`config.mk`:
```
export PLATFORM = asap7
export DESIGN_NAME = mips_phase_clockgen
export DESIGN_NICKNAME = d
export VERILOG_FILES = /design/src/rtl/mips_clk_pkg.sv /design/src/rtl/mips_phase_timer.sv /design/src/rtl/mips_phase_clockgen.sv
export SDC_FILE = /design/constraint.sdc
export NUM_CORES = 1
export LEC_CHECK = 0
export BUFFER_PORTS_ARGS = -buffer_cell BUFx2_ASAP7_75t_R
export CAP_MARGIN = 25
export CORE_UTILIZATION = 40
export CORNER = WC
export DETAILED_ROUTE_END_ITERATION = 10
export SLEW_MARGIN = 15
export SYNTH_ARGS = -nofsm -noshare
export SYNTH_HDL_FRONTEND = slang
export SYNTH_SLANG_ARGS = --single-unit
```
`constraint.sdc`:
```
# times in ps, capacitances in fF
create_clock -name clock -period 770 [get_ports clock]
set_input_delay 77 -clock clock [delete_from_list [all_inputs] [get_ports clock]]
set_output_delay 77 -clock clock [all_outputs]
set_load 2 [all_outputs]
```
`src/rtl/mips_clk_pkg.sv`:
```
// Shared definitions for the MIPS single-cycle phase clock generator.
//   phase_e          : FSM states; the four phase states time one processor cycle
//   DEF_*_TICKS      : default clock periods spent in each phase
//   max4()           : largest of four tick counts, used to size the phase timer
package mips_clk_pkg;

  typedef enum logic [2:0] {
    ST_IDLE = 3'd0,
    ST_PC   = 3'd1,
    ST_INST = 3'd2,
    ST_DATA = 3'd3,
    ST_REG  = 3'd4,
    ST_DONE = 3'd5
  } phase_e;

  localparam int DEF_PC_TICKS   = 1;
  localparam int DEF_INST_TICKS = 5;
  localparam int DEF_DATA_TICKS = 5;
  localparam int DEF_REG_TICKS  = 1;

  function automatic int max4(input int a, input int b, input int c, input int d);
    int m;
    m = a;
    if (b > m) m = b;
    if (c > m) m = c;
    if (d > m) m = d;
    return m;
  endfunction

endpackage

```
`src/rtl/mips_phase_timer.sv`:
```
// Loadable down-counter that times one phase of the clock generator.
//   clock    : rising-edge clock
//   reset    : synchronous active-high reset, clears the counter
//   load     : load load_val this edge (takes priority over counting)
//   load_val : periods remaining after the first one (phase length - 1)
//   last     : high during the final period of the current phase
module mips_phase_timer #(
  parameter int W = 3
) (
  input  logic         clock,
  input  logic         reset,
  input  logic         load,
  input  logic [W-1:0] load_val,
  output logic         last
);

  logic [W-1:0] cnt_q;
  logic [W-1:0] cnt_d;

  always_comb begin
    cnt_d = cnt_q;
    if (load) begin
      cnt_d = load_val;
    end else if (cnt_q != '0) begin
      // Parks at zero while idle so no wrap-around can occur.
      cnt_d = cnt_q - W'(1);
    end
  end

  always_ff @(posedge clock) begin
    if (reset) cnt_q <= '0;
    else       cnt_q <= cnt_d;
  end

  assign last = (cnt_q == '0);

endmodule

```
`src/rtl/mips_phase_clockgen.sv`:
```
// Phase clock generator for a single-cycle MIPS core: sequences pc, instruction
// memory, data memory and register-bank strobes, one phase at a time.
//   clock, reset      : rising-edge clock, synchronous active-high reset
//   run               : level, keep issuing processor cycles while high
//   step              : one-clock pulse, request a single processor cycle
//   max_cycles        : stop in DONE when cycle_count reaches it (0 = no limit)
//   pc_clock .. reg_clock : registered phase strobes, at most one high
//   cycle_count       : completed processor cycles (wraps at 2^32)
//   busy              : a processor cycle is in progress
//   done              : cycle limit reached; held until reset
module mips_phase_clockgen
  import mips_clk_pkg::*;
#(
  parameter int PC_TICKS   = DEF_PC_TICKS,
  parameter int INST_TICKS = DEF_INST_TICKS,
  parameter int DATA_TICKS = DEF_DATA_TICKS,
  parameter int REG_TICKS  = DEF_REG_TICKS
) (
  input  logic        clock,
  input  logic        reset,
  input  logic        run,
  input  logic        step,
  input  logic [31:0] max_cycles,
  output logic        pc_clock,
  output logic        inst_clock,
  output logic        data_clock,
  output logic        reg_clock,
  output logic [31:0] cycle_count,
  output logic        busy,
  output logic        done
);

  localparam int MAX_T  = max4(PC_TICKS, INST_TICKS, DATA_TICKS, REG_TICKS);
  localparam int TICK_W = (MAX_T > 1) ? $clog2(MAX_T) : 1;

  if (PC_TICKS < 1 || INST_TICKS < 1 || DATA_TICKS < 1 || REG_TICKS < 1) begin : g_bad_ticks
    $fatal(1, "mips_phase_clockgen: every *_TICKS parameter must be >= 1");
  end

  phase_e              state_q, state_d;
  logic [31:0]         cycle_count_q, cycle_count_d;
  logic                pc_clock_q, pc_clock_d;
  logic                inst_clock_q, inst_clock_d;
  logic                data_clock_q, data_clock_d;
  logic                reg_clock_q, reg_clock_d;
  logic                busy_q, busy_d;
  logic                done_q, done_d;
  logic                tick_load;
  logic [TICK_W-1:0]   tick_load_val;
  logic                tick_last;

  mips_phase_timer #(
    .W (TICK_W)
  ) u_timer (
    .clock    (clock),
    .reset    (reset),
    .load     (tick_load),
    .load_val (tick_load_val),
    .last     (tick_last)
  );

  // Next-state logic: the timer is reloaded on every phase entry, so each
  // phase lasts exactly its tick count. run/step are only looked at in IDLE
  // and on the final REG period.
  always_comb begin
    state_d       = state_q;
    cycle_count_d = cycle_count_q;
    tick_load     = 1'b0;
    tick_load_val = '0;

    unique case (state_q)
      ST_IDLE: begin
        if (run || step) begin
          state_d       = ST_PC;
          tick_load     = 1'b1;
          tick_load_val = TICK_W'(PC_TICKS - 1);
        end
      end
      ST_PC: begin
        if (tick_last) begin
          state_d       = ST_INST;
          tick_load     = 1'b1;
          tick_load_val = TICK_W'(INST_TICKS - 1);
        end
      end
      ST_INST: begin
        if (tick_last) begin
          state_d       = ST_DATA;
          tick_load     = 1'b1;
          tick_load_val = TICK_W'(DATA_TICKS - 1);
        end
      end
      ST_DATA: begin
        if (tick_last) begin
          state_d       = ST_REG;
          tick_load     = 1'b1;
          tick_load_val = TICK_W'(REG_TICKS - 1);
        end
      end
      ST_REG: begin
        if (tick_last) begin
          cycle_count_d = cycle_count_q + 32'd1;
          // Equality on the new count only: a limit already passed is not
          // seen again until the counter wraps.
          if (max_cycles != 32'd0 && cycle_count_d == max_cycles) begin
            state_d = ST_DONE;
          end else if (run) begin
            state_d       = ST_PC;
            tick_load     = 1'b1;
            tick_load_val = TICK_W'(PC_TICKS - 1);
          end else begin
            state_d = ST_IDLE;
          end
        end
      end
      ST_DONE: begin
        state_d = ST_DONE;
      end
      default: begin
        state_d = ST_IDLE;
      end
    endcase
  end

  // Outputs are decoded from the next state and registered, so each strobe
  // is glitch-free and aligned exactly with its phase.
  always_comb begin
    pc_clock_d   = (state_d == ST_PC);
    inst_clock_d = (state_d == ST_INST);
    data_clock_d = (state_d == ST_DATA);
    reg_clock_d  = (state_d == ST_REG);
    busy_d       = (state_d == ST_PC) || (state_d == ST_INST) ||
                   (state_d == ST_DATA) || (state_d == ST_REG);
    done_d       = (state_d == ST_DONE);
  end

  always_ff @(posedge clock) begin
    if (reset) begin
      state_q       <= ST_IDLE;
      cycle_count_q <= '0;
      pc_clock_q    <= 1'b0;
      inst_clock_q  <= 1'b0;
      data_clock_q  <= 1'b0;
      reg_clock_q   <= 1'b0;
      busy_q        <= 1'b0;
      done_q        <= 1'b0;
    end else begin
      state_q       <= state_d;
      cycle_count_q <= cycle_count_d;
      pc_clock_q    <= pc_clock_d;
      inst_clock_q  <= inst_clock_d;
      data_clock_q  <= data_clock_d;
      reg_clock_q   <= reg_clock_d;
      busy_q        <= busy_d;
      done_q        <= done_d;
    end
  end

  assign pc_clock    = pc_clock_q;
  assign inst_clock  = inst_clock_q;
  assign data_clock  = data_clock_q;
  assign reg_clock   = reg_clock_q;
  assign cycle_count = cycle_count_q;
  assign busy        = busy_q;
  assign done        = done_q;

endmodule

```
Yosys cells after proc, flatten, opt, wreduce, memory -nomap -nowiden:

Cells that the tools add are included.

* register bits: 44
* bits in latches: 0
* bits in writable memories: 0
* ROM bits: 0
* input bits: 36
* output and inout port bits: 38
* word-level logic and storage cells: 53
* memories kept: 0

* $add $sub $neg: 2
* $mul: 0
* divide/modulo/power cells: 0
* magnitude comparators: 0
* equality and inequality tests: 11
* shifts and indexed selects: 0
* multiplexer cells: 18
* bitwise gates (word level): 0
* reductions and logical operators: 13

Operators by type and width (count)
* $add 32x1->32 const B: 1
* $eq 32x32->1: 1
* $reduce_bool 32->1: 1
* $mux 3: 10
* $pmux 3 s6: 1
* $eq 3x2->1 const B: 4
* $eq 3x3->1 const B: 4
* $eq 3x1->1 const B: 2
* $logic_not 3->1: 2
* $mux 1: 6
* $logic_or 1x1->1: 4
* $pmux 1 s3: 1
* $reduce_bool 3->1: 1
* $reduce_or 3->1: 1
* $sub 3x1->3 const B: 1
* $reduce_and 2->1: 1
* $reduce_bool 2->1: 1
* $reduce_or 2->1: 1
* $logic_and 1x1->1: 1

Logic depth before layout (Yosys ltp):

Gate-level depths: netlist of run 1.

* depth in word-level cells: 10
* gate-level depth with buffers: 13
* depth with buffers taken out: 10

Hierarchy:

Synthesis of run 1 repeated with hierarchy kept, for this count alone.

* cells, all modules: 427
* area, all modules: 51.467 um2

By module, submodules not included
* mips_phase_clockgen: instances 1, cells an instance 409, area an instance 49.222 um2, seq. area each 11.956 um2
* mips_phase_timer: instances 1, cells an instance 18, area an instance 2.245 um2, seq. area each 0.875 um2

Worst setup path before layout of run 1:

No wires, ideal clock.

* kind: reg-to-reg
* start: register cycle_count_q[4], in the netlist cycle_count[4]
* end: register busy_q, in the netlist busy
* setup time: 27.3 ps
* arrival: 689.4 ps
* data required time: 742.7 ps
* path slack: 53.3 ps
* stages on the path, launching flop included: 12
* buffers on the path: 1
* period minus slack after synthesis: 716.7 ps
* path through: DFFHQNx1 > OR5x1 > OR4x1 > OR4x1 > XNOR2x2 > OA211x2 > AND5x1 > AND5x2 > OA21x2 > OA21x2 > AO32x1 > BUFx3

* cells in the longest elaborated chain, start to end: 10
* elaborated cells between the ends (all ways): 13
* classes of those cells: add/sub (1); eq/ne (5); mux (3); reduce/logical (4)

Ends and longest elaborated chain
* start, declared: line mips_phase_clockgen.sv:41 `logic [31:0] cycle_count_q, cycle_count_d;`
* start signal, assigned: line mips_phase_clockgen.sv:149 `cycle_count_q <= cycle_count_d;`
* $add 32x1->32 *: line mips_phase_clockgen.sv:102 `cycle_count_d = cycle_count_q + 32'd1;`
* $eq 32x32->1 *: line mips_phase_clockgen.sv:105 `if (max_cycles != 32'd0 && cycle_count_d == max_cycles) begin`
* $logic_and 1x1->1 *: line mips_phase_clockgen.sv:105
* $mux 3 *: line mips_phase_clockgen.sv:105
* $mux 3 *: line mips_phase_clockgen.sv:101 `if (tick_last) begin`
* $pmux 3 s6 *: line mips_phase_clockgen.sv:71 `unique case (state_q)`
* $eq 3x1->1 or $eq 3x2->1 (tied branches): line mips_phase_clockgen.sv:132 `busy_d = (state_d == ST_PC) || (state_d == ST_INST) ||`
* $logic_or 1x1->1 (2 in a row): line mips_phase_clockgen.sv:132
* $logic_or 1x1->1 *: line mips_phase_clockgen.sv:133 `(state_d == ST_DATA) || (state_d == ST_REG);`
* end signal, assigned: line mips_phase_clockgen.sv:154 `busy_q <= busy_d;`
* end, declared: line mips_phase_clockgen.sv:46 `logic busy_q, busy_d;`

Every way passes the cells marked *; elsewhere a longest branch is shown, timed or not.
A chain may end at the register's enable or synchronous reset.

Worst setup path after layout of run 1:

* start: register cycle_count_q[0], in the netlist cycle_count[0]
* end: register busy_q, in the netlist busy

The elaborated chain is that of the path after synthesis.

==> out/results.tsv, run 1 <==
stage	metric	value	unit
setup_path	crit path capture type	flop	
setup_path	worst-path cell chain	OR5x1 > OR4x1 > BUFx2 > OR3x1 > XNOR2x2 > XNOR2x2 > AND4x1 > AND5x2 > OA21x2 > OA21x2 > AO32x1	
floorplan	core footprint	117	um2
cts	clock latency on the worst-skew pair	84	ps
synthesis	Mean Syn Cell Area	0.122	um2
floorplan	I/O pin total	74	
setup_path	CP max FO	9	
synthesis	Yosys reg bits	44	
setup_path	CP Depth	11	
power_and_ir_drop	worst vdd ir	1.86	mV
place	port bufs	73	
synthesis	Cells after Synth	388	
global_route	first-pass GRT wire length	1650	um
floorplan	Initial Utilization	40.5	%
routing	Routed Antenna Nets	0	
floorplan	cell row count	40	
global_route	largest net degree at the start of global routing	25	
place	Final Wtd Congestion	0.530	
routing	Routed WL	1060	um
routing	DR vias	3658	
sta	max frequency	1360	MHz
setup_path	Reg2Reg Launch Point	cycle_count[0]	
setup_path	crit path kind	reg2reg	
routing	WL/cell	1.94	um
routing	Vias/cell	6.72	
cts	CTS tree	built	
power_and_ir_drop	Logic pwr share	37.4	%
finish	Layout area overhead	17.1	%
power_and_ir_drop	switching power	50.5	uW
cts	clk root buf	BUFx4	
setup_path	delay-heaviest family, CP	simple AND/OR/NAND/NOR gates	
cts	cts hold-fix bufs	0	
finish	most frequent cells in the layout	BUFx2 (93), INVx1 (50), DFFHQNx1 (44)	
setup_path	Worst R2R Path Depth	11	
sta	final hold vios	0	
cts	Inserted Clock Buffers	5	
synthesis	Seq/Total Area, Yosys	27.0	%
cts	clock transition at the registers of the reported paths	39	ps
sta	Final period util	95.3	%
global_route	Global Route Usage Sum	7.80	%
power_and_ir_drop	Flop pwr share	43.2	%
finish	most common cell after layout, fill and taps aside	BUFx2	
place	Post-Place Cells	537	
floorplan	Die X	12.9	um
synthesis	Synth warnings	1	
synthesis	Mapped Nets	424	
synthesis	largest cells by area after synthesis	DFFHQNx1 (27%), XNOR2x2 (12%), OR3x1 (5.9%), XOR2x2 (5.7%), INVx1 (4.6%)	
run	max cap viols	0	
power_and_ir_drop	Int Power	107	uW
floorplan	die extent in y	12.9	um
synthesis	main flop type after synthesis	DFFHQNx1	
synthesis	post-synthesis async set-or-reset flop share	0	%
finish	final core occ	47.4	%
run_status	outcome	completed	
cts	post-CTS setup buffer count	0	
finish	diodes inserted	0	
synthesis	synthesized area	47.5	um2
sta	Fin Setup TNS	0	ps
cts	deepest clock path buffer count	2	
finish	fin cells	544	
setup_path	Max stage delay on crit path	101	ps
setup_path	Critical Path RT	833	ps
power_and_ir_drop	Pwr Density	2850	nW/um2
power_and_ir_drop	Clock power frac	19.4	%
routing	DR pass1 iterations	4	
setup_path	Worst Setup Start Kind	flop	
sta	Final Skew	5.99	ps
finish	fill count	636	
setup_path	R2R Setup Slk	36	ps
power_and_ir_drop	Leak	711	nW
hold_path	Hold Path Sink	cycle_count[15]	
routing	# DRC	0	
routing	Starting DRT DRC Count	70	
finish	post-route cell area	55.6	um2
sta	fin crit period	734	ps
floorplan	area of the die	166	um2
global_route	Remaining Overflow, GRT	0	
setup_path	WP buf/inv	1	
sta	Final setup violation count	0	
cts	post-CTS sizing	0	
sta	Slew Limit Fails	0	
hold_path	hold_sp	reset	
cts	H-tree depth	2	
finish	final net count	500	
cts	CTS sink count	44	
finish	ratio of cells with drive above 1 in the final layout	45.3	%
synthesis	top cell type by total area after synthesis	DFFHQNx1	
hold_path	hold path cells	2	
synthesis	Netlist cell types	31	
place	Final HPWL DP	851	um
setup_path	FF-to-FF End	busy	
sta	RSZ-0062 raised after global routing	no	
global_route	vias in the first global route	3527	
sta	max_slew headroom	37.5	%
setup_path	worst endpoint data arrival time	796	ps
hold_path	Hold Path Class	in2reg	
finish	area of the multi-input gates	30.6	um2
sta	Hold WS	41.2	ps
setup_path	slowest CP cell	DFFHQNx1	
finish	FF+latch area	12.8	um2
place	Area after DPL	54.8	um2
power_and_ir_drop	switching share of power	31.8	%
sta	Worst-Margin Slew	200	ps
synthesis	post-synth top area share	27.0	%
[sequential cells by signal, summed over array words and instances, names as in the netlist]
| register | flops |
|---|---|
| inst_clock | 1 |
| pc_clock | 1 |
| data_clock | 1 |
| u_timer.cnt_q | 3 |
| done | 1 |
| state_q | 3 |
| cycle_count | 32 |
| reg_clock | 1 |
| busy | 1 |
[metal layers]
| layer | track usage [%] | vias up | wire, um |
|---|---|---|---|
| M1 | - | 1476 | - |
| M2 | 17.0 | 1970 | 427 |
| M3 | 16.2 | 161 | 519 |
| M4 | 2.07 | 51 | 67 |
| M5 | 2.53 | 0 | 43 |
| M6 | 0 | 0 | 0 |
| M7 | 0 | - | 0 |
[power by group through the flow]
stage | Clock [mW] | Sequential (mW) | Combinational (mW)
2_1_floorplan | 0 | 0.0699 | 0.0507
3_3_place_gp | 0 | 0.0708 | 0.0589
3_5_place_dp | 0 | 0.0708 | 0.0592
4_1_cts | 0.0313 | 0.0685 | 0.0595
5_1_grt | 0.0328 | 0.0688 | 0.0623
6_report | 0.0308 | 0.0685 | 0.0593
[through the flow]
| step | total power, mW | setup WS, ps |
|---|---|---|
| 2_1_floorplan | 0.121 | 53.3 |
| 3_3_place_gp | 0.130 | 49.4 |
| 4_1_cts | 0.159 | 39.0 |
| 6_report | 0.159 | 36.5 |
| 3_5_place_dp | 0.130 | 40.4 |
| 5_1_grt | 0.164 | 18.5 |
[cells in the mapped netlist, types with 2 or more instances]
cell,n
AND5x2,2
BUFx2,22
NOR2x1,12
OA211x2,12
XNOR2x2,37
OR3x1,32
OR2x2,13
AND3x1,24
AO21x1,12
OAI21x1,9
INVx1,50
AOI211x1,2
NAND2x1,20
AND4x1,3
AND5x1,4
OA21x2,12
OA31x2,2
AND2x2,15
AO221x1,2
OR5x1,9
AOI21x1,5
DFFHQNx1,44
XOR2x2,17
OR4x1,20
AOI221x1,2
[worst register-to-register path, stage by stage, from the launching register on]
cell	delay, ps
DFFHQNx1	101
OR5x1	79
OR4x1	97
BUFx2	61
OR3x1	54
XNOR2x2	45
XNOR2x2	44
AND4x1	50
AND5x2	68
OA21x2	43
OA21x2	36
AO32x1	36
[worst max-delay path by stage]
stage              startpoint  endpoint  slack (ps)
2_1_floorplan  cycle_count[4]      busy          53
3_3_place_gp   cycle_count[0]      busy          49
3_5_place_dp   cycle_count[0]      busy          40
4_1_cts        cycle_count[0]      busy          39
5_1_grt        cycle_count[0]      busy          19
6_report       cycle_count[0]      busy          36
[logic make-up (layout without fill, tap and decap cells)]
family,count (synthesis),in the layout,synth area share (%)
flip-flops,44,44,27.0
buffers and inverters,74,150,8.47
AND/OR/NAND/NOR,156,156,31.4
AO/OA/AOI/OAI,60,60,14.9
XOR/XNOR,54,54,18.2
[layout make-up]
cell class	count	share of cell area, %
Timing Repair Buffer	93	12.3
Inverter	50	3.93
Sequential cell	44	23.1
Multi-Input combinational cell	270	55.1
Clock buffer	7	1.42
Tap cell	80	4.20
(Power assumes the default switching activity.)
==> run 2, diff against run 1 <==
==> constraint.sdc (replaced) <==
# times in ps, capacitances in fF
create_clock -name clock -period 770 [get_ports clock]
set_input_delay 154 -clock clock [delete_from_list [all_inputs] [get_ports clock]]
set_output_delay 154 -clock clock [all_outputs]
set_load 2 [all_outputs]
==> out/results.tsv, run 2 (same netlist as run 1, synthesis figures left out) <==
stage	metric	value	unit
run_status	outcome	completed	
finish	FF+latch area	12.8	um2
sta	final hold vios	0	
sta	max_slew headroom	39.7	%
sta	Worst-Margin Slew	193	ps
run	max cap viols	0	
sta	fin crit period	733	ps
power_and_ir_drop	switching share of power	31.3	%
routing	Routed WL	1070	um
setup_path	crit path kind	reg2reg	
setup_path	crit path capture type	flop	
sta	Slew Limit Fails	0	
finish	area of the multi-input gates	30.6	um2
power_and_ir_drop	switching power	51.5	uW
sta	RSZ-0062 raised after global routing	no	
routing	DR pass1 iterations	4	
cts	Inserted Clock Buffers	5	
routing	Vias/cell	6.76	
power_and_ir_drop	Logic pwr share	36.0	%
place	Final Wtd Congestion	0.536	
routing	DR vias	3682	
finish	most common cell after layout, fill and taps aside	BUFx2	
routing	WL/cell	1.96	um
power_and_ir_drop	worst vdd ir	1.80	mV
floorplan	Die X	12.9	um
cts	clock latency on the worst-skew pair	84	ps
power_and_ir_drop	Pwr Density	2950	nW/um2
sta	Final Skew	6.04	ps
finish	ratio of cells with drive above 1 in the final layout	45.4	%
finish	Layout area overhead	17.5	%
routing	# DRC	0	
sta	Fin Setup TNS	0	ps
global_route	Remaining Overflow, GRT	0	
sta	Final period util	95.3	%
cts	CTS tree	built	
floorplan	area of the die	166	um2
floorplan	I/O pin total	74	
setup_path	Critical Path RT	833	ps
global_route	largest net degree at the start of global routing	28	
sta	max frequency	1360	MHz
finish	Largest register FFs	32	
global_route	Global Route Usage Sum	7.87	%
cts	cts hold-fix bufs	0	
floorplan	core footprint	117	um2
power_and_ir_drop	Clock power frac	22.3	%
cts	clk root buf	BUFx4	
setup_path	Critical Path Start	cycle_count[0]	
sta	Final setup violation count	0	
cts	CTS sink count	44	
finish	most frequent cells in the layout	BUFx2 (92), INVx1 (50), DFFHQNx1 (44)	
cts	H-tree depth	2	
finish	fill count	631	
setup_path	Worst Setup Start Kind	flop	
finish	final net count	500	
cts	deepest clock path buffer count	2	
hold_path	hold path cells	1	
place	Final HPWL DP	857	um
finish	diodes inserted	0	
setup_path	Reg2Reg Launch Point	cycle_count[0]	
hold_path	Hold Path Class	reg2reg	
global_route	first-pass GRT wire length	1680	um
cts	post-CTS sizing	0	
cts	post-CTS setup buffer count	0	
routing	Starting DRT DRC Count	83	
sta	Worst Setup Slack, final	36.5	ps
power_and_ir_drop	Flop pwr share	41.6	%
setup_path	worst endpoint data arrival time	797	ps
setup_path	R2R Setup Slk	37	ps
floorplan	Initial Utilization	40.5	%
place	port bufs	73	
power_and_ir_drop	Int Power	112	uW
floorplan	die extent in y	12.9	um
cts	clock transition at the registers of the reported paths	38	ps
power_and_ir_drop	Leak	715	nW
floorplan	cell row count	40	
setup_path	Worst R2R Path Depth	11	
setup_path	CP endpoint	busy	
setup_path	FF-to-FF End	busy	
place	pre-CTS WS	38.3	ps
routing	Routed Antenna Nets	0	
setup_path	CP max FO	9	
global_route	vias in the first global route	3590	
[run 2: metal layers]
metal	wire length [um]	GRT usage, %	vias to the layer above
M3	524	16.6	188
M6	0	0	0
M7	0	0	-
M5	49	2.68	0
M1	-	-	1477
M4	69	2.07	48
M2	423	16.8	1969
[run 2: worst max-delay path: stages, from the launching register on]
cell      delay (ps)
DFFHQNx1         101
OR5x1             80
OR4x1             97
BUFx2             59
OR3x1             53
XNOR2x2           45
XNOR2x2           44
AND4x1            50
AND5x2            69
OA21x2            43
OA21x2            35
AO32x1            37
[run 2: worst min-delay path by stage]
stage / start / endpoint / slack [ps]
finish: u_timer.cnt_q[0] / u_timer.cnt_q[0] / 111
global route: u_timer.cnt_q[0] / u_timer.cnt_q[0] / 116
CTS: u_timer.cnt_q[0] / u_timer.cnt_q[0] / 111
detailed placement: u_timer.cnt_q[0] / u_timer.cnt_q[0] / 111
global placement: u_timer.cnt_q[0] / u_timer.cnt_q[0] / 110
floorplan: cycle_count[14] / cycle_count[14] / 100
[run 2: power groups by stage]
stage | Sequential, mW | Combinational [mW] | Clock, mW
after floorplan | 0.0699 | 0.0507 | 0
after global routing | 0.0688 | 0.0626 | 0.0395
after CTS | 0.0684 | 0.0596 | 0.0374
final | 0.0685 | 0.0593 | 0.0368
after global placement | 0.0708 | 0.0591 | 0
after detailed placement | 0.0708 | 0.0593 | 0
[run 2: cell type report]
class / instances / area share (%)
Timing Repair Buffer: 93 / 12.2
Tap cell: 80 / 4.18
Multi-Input combinational cell: 270 / 54.9
Clock buffer: 8 / 1.85
Inverter: 50 / 3.92
Sequential cell: 44 / 23.0
[run 2: through the flow]
| stage | instance area [um2] | std cells | util, % | hold WS (ps) | total power, mW |
|---|---|---|---|---|---|
| 3_5_place_dp | 54.8 | 537 | 46.7 | 111 | 0.130 |
| 2_1_floorplan | 47.5 | 388 | - | 99.7 | 0.121 |
| 5_1_grt | 55.8 | 545 | 47.6 | 116 | 0.171 |
| 4_1_cts | 55.8 | 545 | 47.6 | 111 | 0.165 |
| 3_3_place_gp | 54.8 | 537 | 46.7 | 110 | 0.130 |
| 6_report | 55.8 | 545 | 47.6 | 111 | 0.165 |
